### src/rtl/muldiv_unit.sv
// muldiv_unit: iterative integer multiply/divide unit (RISC-V M-extension semantics).
// One bit is processed per clock: shift-add for multiplies, restoring
// shift-subtract for divides. Signed operations run on magnitudes and are
// negated on completion. Divide-by-zero and signed overflow bypass the
// iteration and complete one cycle after accept.
//
// Ports:
//   clk       rising-edge clock
//   rst       asynchronous active-high reset
//   valid_in  operation request
//   ready     high when a request can be accepted (state IDLE)
//   op        0 MUL, 1 MULH, 2 MULHSU, 3 MULHU, 4 DIV, 5 DIVU, 6 REM, 7 REMU
//   A, B      operands rs1 / rs2
//   flush     abort the in-flight operation; blocks accept while in IDLE
//   valid_out one-cycle result-valid pulse
//   result    result of the last completed operation
//   busy      high in CALC or DONE
module muldiv_unit #(
  parameter int WIDTH = 32
) (
  input  logic             clk,
  input  logic             rst,
  input  logic             valid_in,
  output logic             ready,
  input  logic [2:0]       op,
  input  logic [WIDTH-1:0] A,
  input  logic [WIDTH-1:0] B,
  input  logic             flush,
  output logic             valid_out,
  output logic [WIDTH-1:0] result,
  output logic             busy
);

  localparam int CNT_W = $clog2(WIDTH);

  localparam logic [2:0] OP_MUL    = 3'd0;
  localparam logic [2:0] OP_MULH   = 3'd1;
  localparam logic [2:0] OP_MULHSU = 3'd2;
  localparam logic [2:0] OP_MULHU  = 3'd3;
  localparam logic [2:0] OP_DIV    = 3'd4;
  localparam logic [2:0] OP_DIVU   = 3'd5;
  localparam logic [2:0] OP_REM    = 3'd6;
  localparam logic [2:0] OP_REMU   = 3'd7;

  typedef enum logic [1:0] {IDLE, CALC, DONE} state_t;

  state_t             state_q;
  logic [CNT_W-1:0]   cnt_q;
  logic [2:0]         op_q;
  logic               neg_q;
  logic               spec_q;
  logic               valid_out_q;
  logic [WIDTH-1:0]   result_q;

  // Datapath: for multiply, high half accumulates and low half holds the
  // multiplier shifting out; for divide, high half is the partial remainder
  // and low half holds the dividend shifting out / quotient shifting in.
  logic [2*WIDTH-1:0] prod_q, prod_d;
  logic [WIDTH-1:0]   opnd_q, opnd_d;

  function automatic logic [WIDTH-1:0] cond_neg(input logic [WIDTH-1:0] v, input logic n);
    return n ? -v : v;
  endfunction

  function automatic logic [2*WIDTH-1:0] cond_neg2(input logic [2*WIDTH-1:0] v, input logic n);
    return n ? -v : v;
  endfunction

  // Accept-cycle decode
  logic             accept;
  logic             is_div;
  logic             signed_a, signed_b;
  logic             neg_a, neg_b;
  logic [WIDTH-1:0] mag_a, mag_b;
  logic             div_zero, div_ovf, special;
  logic [WIDTH-1:0] spec_val;
  logic             neg_res;

  assign ready    = (state_q == IDLE);
  assign busy     = (state_q != IDLE);
  assign accept   = valid_in & ready & ~flush;
  assign is_div   = op[2];
  assign signed_a = (op != OP_MULHU) && (op != OP_DIVU) && (op != OP_REMU);
  assign signed_b = (op == OP_MUL) || (op == OP_MULH) || (op == OP_DIV) || (op == OP_REM);
  assign neg_a    = signed_a & A[WIDTH-1];
  assign neg_b    = signed_b & B[WIDTH-1];
  assign mag_a    = cond_neg(A, neg_a);
  assign mag_b    = cond_neg(B, neg_b);
  assign div_zero = is_div && (B == '0);
  assign div_ovf  = ((op == OP_DIV) || (op == OP_REM)) &&
                    (A == {1'b1, {(WIDTH-1){1'b0}}}) && (B == '1);
  assign special  = div_zero | div_ovf;
  // REM/REMU take A on divide-by-zero and 0 on overflow; DIV/DIVU take all-ones / A.
  assign spec_val = op[1] ? (div_zero ? A : '0) : (div_zero ? '1 : A);
  // Remainder follows the dividend sign; everything else is sign(A) xor sign(B).
  assign neg_res  = op[1] & op[2] ? neg_a : (neg_a ^ neg_b);

  // One iteration step
  logic [WIDTH:0]     mul_sum;
  logic [WIDTH:0]     div_sh, div_diff;
  logic [2*WIDTH-1:0] mul_step, div_step;

  assign mul_sum  = {1'b0, prod_q[2*WIDTH-1:WIDTH]} + (prod_q[0] ? {1'b0, opnd_q} : '0);
  assign mul_step = {mul_sum, prod_q[WIDTH-1:1]};
  assign div_sh   = {prod_q[2*WIDTH-1:WIDTH], prod_q[WIDTH-1]};
  assign div_diff = div_sh - {1'b0, opnd_q};
  // A clear top bit means the trial subtraction did not go negative.
  assign div_step = div_diff[WIDTH] ? {div_sh[WIDTH-1:0], prod_q[WIDTH-2:0], 1'b0}
                                    : {div_diff[WIDTH-1:0], prod_q[WIDTH-2:0], 1'b1};

  always_comb begin
    prod_d = prod_q;
    opnd_d = opnd_q;
    if (accept) begin
      if (special) begin
        prod_d = {{WIDTH{1'b0}}, spec_val};
      end else if (is_div) begin
        opnd_d = mag_b;
        prod_d = {{WIDTH{1'b0}}, mag_a};
      end else begin
        opnd_d = mag_a;
        prod_d = {{WIDTH{1'b0}}, mag_b};
      end
    end else if (state_q == CALC) begin
      prod_d = op_q[2] ? div_step : mul_step;
    end
  end

  always_ff @(posedge clk) begin
    prod_q <= prod_d;
    opnd_q <= opnd_d;
  end

  // Completion formatting
  logic [2*WIDTH-1:0] prod_fix;
  logic [WIDTH-1:0]   final_res;

  assign prod_fix = cond_neg2(prod_q, neg_q);

  always_comb begin
    final_res = '0;
    if (spec_q) begin
      final_res = prod_q[WIDTH-1:0];
    end else if (!op_q[2]) begin
      final_res = (op_q == OP_MUL) ? prod_fix[WIDTH-1:0] : prod_fix[2*WIDTH-1:WIDTH];
    end else if (op_q[1]) begin
      final_res = cond_neg(prod_q[2*WIDTH-1:WIDTH], neg_q);
    end else begin
      final_res = cond_neg(prod_q[WIDTH-1:0], neg_q);
    end
  end

  always_ff @(posedge clk or posedge rst) begin
    if (rst) begin
      state_q     <= IDLE;
      cnt_q       <= '0;
      op_q        <= '0;
      neg_q       <= 1'b0;
      spec_q      <= 1'b0;
      valid_out_q <= 1'b0;
      result_q    <= '0;
    end else begin
      valid_out_q <= 1'b0;
      case (state_q)
        IDLE: begin
          if (accept) begin
            op_q    <= op;
            neg_q   <= neg_res;
            spec_q  <= special;
            cnt_q   <= '0;
            state_q <= special ? DONE : CALC;
          end
        end
        CALC: begin
          if (flush) begin
            state_q <= IDLE;
          end else begin
            cnt_q <= cnt_q + CNT_W'(1);
            if (cnt_q == CNT_W'(WIDTH-1)) state_q <= DONE;
          end
        end
        DONE: begin
          state_q <= IDLE;
          if (!flush) begin
            valid_out_q <= 1'b1;
            result_q    <= final_res;
          end
        end
        default: state_q <= IDLE;
      endcase
    end
  end

  assign valid_out = valid_out_q;
  assign result    = result_q;

endmodule

### config.mk
export PLATFORM = asap7
export DESIGN_NAME = muldiv_unit
export DESIGN_NICKNAME = d
export VERILOG_FILES = /design/src/rtl/muldiv_unit.sv
export SDC_FILE = /design/constraint.sdc
export NUM_CORES = 1
export LEC_CHECK = 0
export BUFFER_PORTS_ARGS = -buffer_cell BUFx2_ASAP7_75t_R
export CAP_MARGIN = 20
export CORE_MARGIN = 1
export CORE_UTILIZATION = 57
export CORNER = TC
export CTS_CLUSTER_DIAMETER = 25
export CTS_CLUSTER_SIZE = 40
export DETAILED_ROUTE_END_ITERATION = 8
export PLACE_DENSITY = 0.8
export RECOVER_POWER = 100
export SKIP_LAST_GASP = 1
export SYNTH_ARGS = -nofsm -noshare
export SYNTH_HDL_FRONTEND = slang
export SYNTH_SLANG_ARGS = --single-unit
export TNS_END_PERCENT = 5
### constraint.sdc
# times in ps, capacitances in fF
create_clock -name clk -period 630 [get_ports clk]
set_input_delay 31.5 -clock clk [delete_from_list [all_inputs] [get_ports clk]]
set_output_delay 31.5 -clock clk [all_outputs]
set_load 2 [all_outputs]
==> results_dict.tcl, run 1 <==
set metrics [dict create \
    fp.dieH_um 24.1 \
    seq_area_um2 45.1 \
    start_util_pct 57.7 \
    grt_first_pass_wirelength_mm 11.8 \
    min_path_type "in2reg" \
    die_w_um 24.1 \
    vias 24400 \
    holdBufCountCts 14 \
    cts_resized 0 \
    synth_top_area_cell "XNOR2x2" \
    synth_compound_area_share_pct 31.0 \
    clock_path_buffers 2 \
    synth_area_leaders "XNOR2x2 14%, DFFHQNx1 10%, AO21x1 8.4%" \
    synth_comb_area_leader "compound AO/OA/AOI/OAI gates" \
    cts_num_sinks 141 \
    drive_gt1_share_pct 44.0 \
    synthToLayoutAreaGrowth_pct 4.77 \
    timing.final.crit_share_pct 89.3 \
    grt_usage_pct 16.2 \
    synthSimpleGateAreaFrac_pct 26.4 \
    rows 81 \
    rsz0062_at_grt "false" \
    crit_type "reg2reg" \
    synth_cells 2420 \
    max-cap-violations 0 \
    synth-seq-area-share_pct 16.2 \
    first_pass_iters 5 \
    worst_setup_hold_path_clk_slew_ps 13 \
    timing.hold.ws_ps 7.81 \
    slew_violations 46 \
    grt_pass1_vias 20800 \
    multi_input_area_um2 210 \
    yosys_warnings 1 \
    ant_nets 0 \
    tns_ps 0 \
    cts_buffers 17 \
    clkLatencyLatePin_ps 83 \
    synth_area_per_cell_um2 0.115 \
    via_per_inst 9.28 \
    finClkSkew_ps 7.72 \
    setup_viol 0 \
    grt_start_max_net_pins 84 \
    gp_congestion 0.682 \
    endpoint_kind "flop" \
    cp-start-kind "flop" \
    fin_nets 2527 \
    failed_checks "slew limit" \
    vdd_drop_max_uv 5090 \
    clk_root_buffer_cell "BUFx8" \
    die-area_um2 579 \
    crit_fanout 34 \
    max_freq_mhz 1780 \
    ys_async_sr_fraction_pct 31.9 \
    hpwl_mm 6.28 \
    synth_xor_area_share_pct 16.3 \
    synthAdderAreaFrac_pct 1.85 \
    wirelength_mm 8.11 \
    final.min_clock_period_ps 563 \
    cts_tree "built" \
    cellLeakagePower_nw 241 \
    wire_per_inst_um 3.08 \
    drc_errors 0 \
    worst_slew_pin_slew_ps 394 \
    drtIter0Drc 734 \
    design.core.area_um2 481 \
    cts_setup_buffers 0 \
    final_util_pct 60.4 \
    relSlewSlack_pct -23.0 \
    fillers 2435 \
    insertedDiodeCount 0 \
    required_ps 694 \
    hold_viol 0 \
    io_pins 106 \
    synth_cell_types 44 \
    htree_levels 4 \
    power.density_nw_per_um2 11400 \
    port_buffers 105 \
    outcome "finished, violations left" \
    ys_ff_latch 141 \
    grt_overflow 0 \
    synth_area_um2 277 \
    synth_top_flop_cell "DFFHQNx1" \
    netlist.area_leader.share_pct 13.7 \
    cp.arrival_ps 627 \
]
## cell usage in the layout (no fill, tap or decap), types with 45 or more instances in the layout
master and n:
AO21x1 266, XNOR2x2 237, AND2x2 198, INVx1 176, NAND2x1 138, OA211x2 135
OA21x2 130, BUFx2 130, OR3x1 105, AND3x1 100, NOR2x1 98, DFFHQNx1 96
AND4x1 57, OR2x2 56, AO32x1 46, XOR2x2 45, DFFASRHQNx1 45, TIEHIx1 45
## through the flow
stage          instance area [µm²]  instances  power, mW  setup slack, ps
2_1_floorplan                  279       2464       2.58             5.26
3_3_place_gp                   282       2583       2.85             92.9
3_5_place_dp                   282       2583       2.87             86.4
4_1_cts                        291       2629       3.26             95.9
5_1_grt                        290       2629       3.38             56.7
6_report                       290       2629       3.30             67.2
## critical path: stages (launching register included)
cell and delay, ps:
DFFHQNx1 101, BUFx6f 49, NOR2x1 29, XNOR2x2 43, AO32x1 46, OA211x2 46, AO221x1 40, AO221x1 46
AO21x1 33, AO21x1 25, XOR2x2 33, AO221x1 27
## final timing paths
path,endpoint,startpoint,cells past startpoint,slack (ps)
worst max-delay path,prod_q[59]$_SDFFCE_PP0P_,prod_q[0]$_DFFE_PP_,11,67
max in group asynchronous,neg_q$_DFFE_PP0P_,rst,3,490
worst max register to register,prod_q[59]$_SDFFCE_PP0P_,prod_q[0]$_DFFE_PP_,11,67
worst min-delay path,state_q[1]$_DFFE_PP0P_,valid_in,3,8
min in group asynchronous,result[14]$_DFFE_PP0P_,rst,3,69
worst min register to register,result[8]$_DFFE_PP0P_,result[8]$_DFFE_PP0P_,1,58
## kinds of logic (layout without fill, tap and decap cells)
kind of cell / after synthesis / count (layout)
adders and majority gates: 38 / 38
DFF: 141 / 141
AOI/OAI and AO/OA: 772 / 772
and+or+nand+nor: 809 / 809
xor gates and xnor gates: 282 / 282
other: 1 / 45
buffers and inverters: 377 / 380
## flip-flops by register name, indices dropped and copies added (netlist names), 2 cells and up
signal and flops:
state_q 2, cnt_q 5, prod_q 64, opnd_q 32
result 32, op_q 3
## power breakdown
group / total, mW / switching [mW] / leakage (nW) / internal (mW)
sequential: 0.665 / 0.222 / 30.0 / 0.443
combinational: 2.25 / 1.07 / 199 / 1.18
clock: 0.386 / 0.137 / 12.2 / 0.249
## synth_stat cells, drive strengths merged, types with 43 or more instances
library cell,n
AND2,199
AND3,100
AND4,57
AO21,266
AO32,46
BUF,199
DFFASRHQN,45
DFFHQN,96
INV,178
NAND2,138
NOR2,98
OA21,130
OA211,135
OAI21,43
OR2,56
OR3,105
XNOR2,237
XOR2,45
## per-layer routing
metal  GRT usage (%)  up-vias  part of all wire [%]  wire, µm
M3              32.3     2586                    48      3870
M6                 0        0                  0.12        10
M4              5.45      259                    17      1370
M7                 0        -                     0         0
M2              36.7    12900                    31      2530
M5              4.69       14                   3.9       319
M1                 -     8581                     -         -
## cell type report
type                    count  area share, %
tie cells                  45          0.678
repair buffers            170           4.51
multi-input cells        1901           72.2
clock inverters             8          0.341
flip-flops and latches    141           15.5
inverters                 178           2.69
clock buffers              24           2.46
well taps                 162           1.63
Note: power is estimated with default switching activity, not from simulation.
==> inputs of run 2 (changes only) <==
--- a/config.mk
+++ b/config.mk
@@ -8,12 +8,11 @@
 export BUFFER_PORTS_ARGS = -buffer_cell BUFx2_ASAP7_75t_R
 export CAP_MARGIN = 20
 export CORE_MARGIN = 1
-export CORE_UTILIZATION = 57
+export CORE_UTILIZATION = 38
 export CORNER = TC
 export CTS_CLUSTER_DIAMETER = 25
 export CTS_CLUSTER_SIZE = 40
 export DETAILED_ROUTE_END_ITERATION = 8
-export PLACE_DENSITY = 0.8
 export RECOVER_POWER = 100
 export SKIP_LAST_GASP = 1
 export SYNTH_ARGS = -nofsm -noshare
==> constraint.sdc (replaced) <==
# times in ps, capacitances in fF
create_clock -name clk -period 665 [get_ports clk]
set_input_delay 33.25 -clock clk [delete_from_list [all_inputs] [get_ports clk]]
set_output_delay 33.25 -clock clk [all_outputs]
set_load 2 [all_outputs]
==> run 2 against run 1 <==
Net effect: the flow still finishes with violations (slew limit); core utilization decreased by 20 points; combinational power decreased by 5%; sequential cell count unchanged; global-route usage decreased by 3.6 points; power decreased by 3.7%; sequential power decreased by 2%; setup slack improved by 9.7 ps; non-clock buffer count decreased by 3; hold slack got worse by 5.6 ps; clock-buffer cell count increased by 1; clock power increased by 5%; largest cell class unchanged.
==> results_dict.tcl, run 2 (synthesized netlist as in run 1, its figures left out) <==
set metrics [dict create \
    wire_per_inst_um 3.33 \
    cts_buffers 17 \
    dp_cells 2661 \
    rows 99 \
    m3_length_mm 4.35 \
    worst_slew_pin_slew_ps 410 \
    fin_nets 2524 \
    drtIter0Drc 690 \
    min_path_type "in2reg" \
    timing.final.crit_share_pct 88.4 \
    largest_reg_flops 64 \
    tns_ps 0 \
    slowest_stage "INVx1" \
    fp.dieH_um 29.0 \
    largest-register "prod_q" \
    rsz0062_at_grt "false" \
    start_util_pct 38.5 \
    fillers 3673 \
    grt_start_max_net_pins 79 \
    clkLatencyLatePin_ps 100 \
    grt_pass1_vias 20500 \
    path_cells "BUFx2, INVx1, BUFx2, OR4x1, NAND2x1, NOR2x1, BUFx2, OA211x2, AOI21x1" \
    hold_viol 0 \
    timing.hold.ws_ps 2.23 \
    via_per_inst 8.99 \
    cellLeakagePower_nw 242 \
    io_pins 106 \
    crit_fanout 29 \
    grt_usage_pct 12.6 \
    vdd_drop_max_uv 4350 \
    clock_path_buffers 2 \
    relSlewSlack_pct -28.0 \
    power.density_nw_per_um2 10800 \
    grt_overflow 0 \
    worst_setup_hold_path_clk_slew_ps 16 \
    cp.arrival_ps 655 \
    slowest_delay_ps 119 \
    vias 24400 \
    path_common_cell "BUFx2" \
    cts_setup_buffers 0 \
    layout_commonest_cell "AO21x1" \
    max-cap-violations 0 \
    htree_levels 4 \
    layout_common_cells "266 x AO21x1, 237 x XNOR2x2, 198 x AND2x2" \
    grt_first_pass_wirelength_mm 12.8 \
    cts_num_sinks 141 \
    required_ps 732 \
    setup_viol 0 \
    cp-start-kind "input pin" \
    synthToLayoutAreaGrowth_pct 6.11 \
    slew_violations 46 \
    wirelength_mm 9.04 \
    endpoint_kind "flop" \
    hpwl_mm 7.03 \
    dpl_cell_area_um2 283 \
    drc_errors 0 \
    failed_checks "slew limit" \
    ant_nets 0 \
    clk_root_buffer_cell "BUFx8" \
    wl_m2_mm 3.35 \
    max_freq_mhz 1700 \
    port_buffers 105 \
    cts_tree "built" \
    gp_congestion 0.636 \
    outcome "finished, violations left" \
    wl_m4_mm 1.11 \
    insertedDiodeCount 0 \
    die_w_um 29.0 \
    die-area_um2 842 \
    crit_type "in2reg" \
    post-route-cell-area_um2 294 \
    final.min_clock_period_ps 588 \
    finClkSkew_ps 29.2 \
    drive_gt1_share_pct 43.9 \
    design.core.area_um2 720 \
    final_cells 2712 \
    first_pass_iters 5 \
]
==> run 2: cell count changes in the layout (fill, tap and decap cells not counted), moves of 2 or more <==
cell	change
BUFx2	+3
CKINVDCx6p67	+2
BUFx3	-7
BUFx24	+2
INVx3	-3
INVx6	-2
==> run 2: where the power goes <==
part / internal (mW) / leakage [nW] / switching, mW
clock network: 0.267 / 13.7 / 0.137
registers: 0.420 / 30.0 / 0.230
logic: 1.12 / 198 / 1.01
total: 1.80 / 242 / 1.38
==> run 2: layout make-up <==
type | count | area, µm² | area share, %
tie cells | 45 | 1.97 | 0.669
flip-flops and latches | 141 | 45.1 | 15.3
multi-input cells | 1901 | 210 | 71.3
inverters | 178 | 7.80 | 2.65
well taps | 248 | 7.23 | 2.46
clock inverters | 7 | 1.66 | 0.565
clock buffers | 25 | 7.95 | 2.70
repair buffers | 167 | 12.9 | 4.37
==> run 2: critical path, delay by kind of cell <==
kind	cells	cell delay, ps
AOI/OAI and AO/OA	2	67
buffers and inverters	4	330
and+or+nand+nor	3	208
==> run 2: per-stage QoR <==
step / worst slack (ps) / total power, mW / utilization [%]
2_1_floorplan: 40.3 / 2.45 / -
3_3_place_gp: 87.2 / 2.74 / 39.3
3_5_place_dp: 76.2 / 2.75 / 39.3
4_1_cts: 96.2 / 3.15 / 40.8
5_1_grt: 65.9 / 3.26 / 40.8
6_report: 76.9 / 3.18 / 40.8
==> run 2: path summary, 6_finish.rpt <==
| kind | startpoint | end | slack [ps] | cells after the start |
|---|---|---|---|---|
| max reg2reg | prod_q[34]$_SDFFCE_PP0P_ | prod_q[63]$_SDFFCE_PP0P_ | 80 | 11 |
| max in group asynchronous | rst | result[30]$_DFFE_PP0P_ | 514 | 3 |
| max | op[2] | opnd_q[17]$_DFFE_PP_ | 77 | 9 |
| min reg2reg | cnt_q[4]$_DFFE_PP0P_ | cnt_q[4]$_DFFE_PP0P_ | 57 | 1 |
| min in group asynchronous | rst | result[14]$_DFFE_PP0P_ | 57 | 3 |
| min | A[12] | prod_q[12]$_DFFE_PP_ | 2 | 4 |
==> run 2: timing repair <==
item / in CTS / in global routing
gates resized for setup: 0 / 0
hold buffers: 14 / 5
endpoints found under the hold margin: 46 / 5
==> run 2: metal layers <==
layer  vias up  global-route usage (%)  part of all wire (%)
M6           2                       0                     0
M3        1978                    25.2                    48
M2       13700                    29.2                    37
M4         165                    4.24                    12
M7           -                       0                 0.011
M1        8575                       -                     -
M5           2                    2.60                   2.5
==> inputs of run 3 (changes only) <==
==> constraint.sdc (replaced) <==
# times in ps, capacitances in fF
create_clock -name clk -period 700 [get_ports clk]
set_input_delay 35 -clock clk [delete_from_list [all_inputs] [get_ports clk]]
set_output_delay 35 -clock clk [all_outputs]
set_load 2 [all_outputs]
==> run 3 against run 2 <==
Net effect: the flow still finishes with violations (slew limit); clock power decreased by 15%; core utilization decreased by 0.34 points; wire length decreased by 1.8%; largest cell class unchanged; register-to-register slack improved by 5 ps; design area decreased by 0.83%.
==> results_dict.tcl, run 3 (synthesized netlist as in run 1, its figures left out) <==
set metrics [dict create \
    outcome "finished, violations left" \
    failed_checks "slew limit" \
    largest_reg_flops 64 \
    htree_levels 4 \
    io_pins 106 \
    setup_ws_ps 84.8 \
    vias 24200 \
    cp-start-kind "flop" \
    required_ps 763 \
    grt_pass1_vias 20600 \
    max-cap-violations 0 \
    layout_commonest_cell "AO21x1" \
    slew_violations 95 \
    gp_congestion 0.628 \
    endpoint_kind "flop" \
    tns_ps 0 \
    design.core.area_um2 720 \
    synthToLayoutAreaGrowth_pct 5.23 \
    worst_setup_hold_path_clk_slew_ps 15 \
    fp.dieH_um 29.0 \
    wirelength_mm 8.88 \
    first_pass_iters 4 \
    wire_per_inst_um 3.29 \
    clkLatencyLatePin_ps 92 \
    ant_nets 0 \
    path_cells "INVx1, BUFx3, OA211x2, OR3x1, AO21x1, AO221x1, AO221x1, AO21x1, AO21x1, XOR2x2, AO221x1" \
    insertedDiodeCount 0 \
    grt_start_max_net_pins 80 \
    dpl_cell_area_um2 283 \
    cts_buffers 17 \
    drive_gt1_share_pct 43.6 \
    min_path_type "in2reg" \
    die_w_um 29.0 \
    dp_slack_ps 128 \
    clock_path_buffers 2 \
    port_buffers 105 \
    slowest_stage "DFFHQNx1" \
    cts_tree "built" \
    hold_viol 0 \
    cts_setup_buffers 0 \
    rows 99 \
    crit_start "prod_q[0]$_DFFE_PP_" \
    power.density_nw_per_um2 10200 \
    slowest_delay_ps 159 \
    final.min_clock_period_ps 615 \
    cellLeakagePower_nw 239 \
    vdd_drop_max_uv 3480 \
    hp-start "A[8]" \
    r2r_start "prod_q[0]$_DFFE_PP_" \
    final_util_pct 40.5 \
    clk_root_buffer_cell "BUFx8" \
    start_util_pct 38.5 \
    grt_overflow 0 \
    hpwl_mm 6.92 \
    drc_errors 0 \
    grt_usage_pct 12.4 \
    setup_viol 0 \
    rsz0062_at_grt "false" \
    rrSetupSlack_ps 85 \
    crit_fanout 26 \
    layout_common_cells "266 x AO21x1, 237 x XNOR2x2, 198 x AND2x2" \
    cts_resized 0 \
    path_delay_family "compound AO/OA/AOI/OAI gates" \
    grt_first_pass_wirelength_mm 12.7 \
    via_per_inst 8.95 \
    drtIter0Drc 558 \
    crit_type "reg2reg" \
    cts_num_sinks 141 \
    timing.final.crit_share_pct 87.9 \
    relSlewSlack_pct -31.6 \
    max_freq_mhz 1630 \
    die-area_um2 842 \
    crit_buf_inv 2 \
    finClkSkew_ps 17.6 \
    largest-register "prod_q" \
    worst_slew_pin_slew_ps 421 \
    cp.arrival_ps 679 \
    fin_nets 2513 \
    post-route-cell-area_um2 292 \
]
## run 3: cell count changes in the layout (fill, tap and decap cells not counted), moves of 2 or more
| cell | delta |
|---|---|
| BUFx2 | -7 |
| BUFx3 | -4 |
| INVx3 | +4 |
| BUFx24 | -2 |
| CKINVDCx6p67 | -2 |
## run 3: per-stage QoR
stage	std cells	hold slack [ps]	power, mW
after global placement	2658	56.8	2.59
after detailed placement	2658	57.9	2.60
after CTS	2699	0.749	2.94
after floorplan	2464	54.7	2.32
final	2701	3.04	2.97
after global routing	2701	0.122	3.05
## run 3: cell type report
type	instances	area (µm²)
Clock buffer	23	7.00
Clock inverter	9	1.04
Fill cell	3729	429
Inverter	178	7.80
Multi-Input combinational cell	1901	210
Sequential cell	141	45.1
Tap cell	248	7.23
Tie cell	45	1.97
Timing Repair Buffer	156	12.0
## run 3: final timing paths
path	to	cells after the start
max	prod_q[59]$_SDFFCE_PP0P_	11
min	prod_q[8]$_DFFE_PP_	3
max reg2reg	prod_q[59]$_SDFFCE_PP0P_	11
min reg2reg	result[9]$_DFFE_PP0P_	1
max in group asynchronous	result[29]$_DFFE_PP0P_	3
min in group asynchronous	result[14]$_DFFE_PP0P_	3
## run 3: tightest hold or removal path, stage by stage
cell	delay, ps
BUFx2	22
AO21x1	23
AO32x1	25
## run 3: where the power goes
group / total (mW) / switching, mW / internal (mW)
combinational: 2.01 / 0.947 / 1.06
sequential: 0.621 / 0.223 / 0.399
clock: 0.345 / 0.124 / 0.221
total: 2.97 / 1.29 / 1.68
## run 3: repair_timing
action                                  4_1_cts  5_1_grt
endpoints found under the hold margin        26        2
hold buffers                                  9        2
endpoints found under the setup margin        0        0
## run 3: per-layer routing
metal	vias up	routed length, µm	part of all wire (%)	GRT usage, %
M7	-	0	0	0
M6	0	0	0	0
M5	2	225	2.5	2.69
M4	184	1040	12	3.74
M3	1848	4240	48	24.4
M2	13600	3380	38	29.5
M1	8553	-	-	-
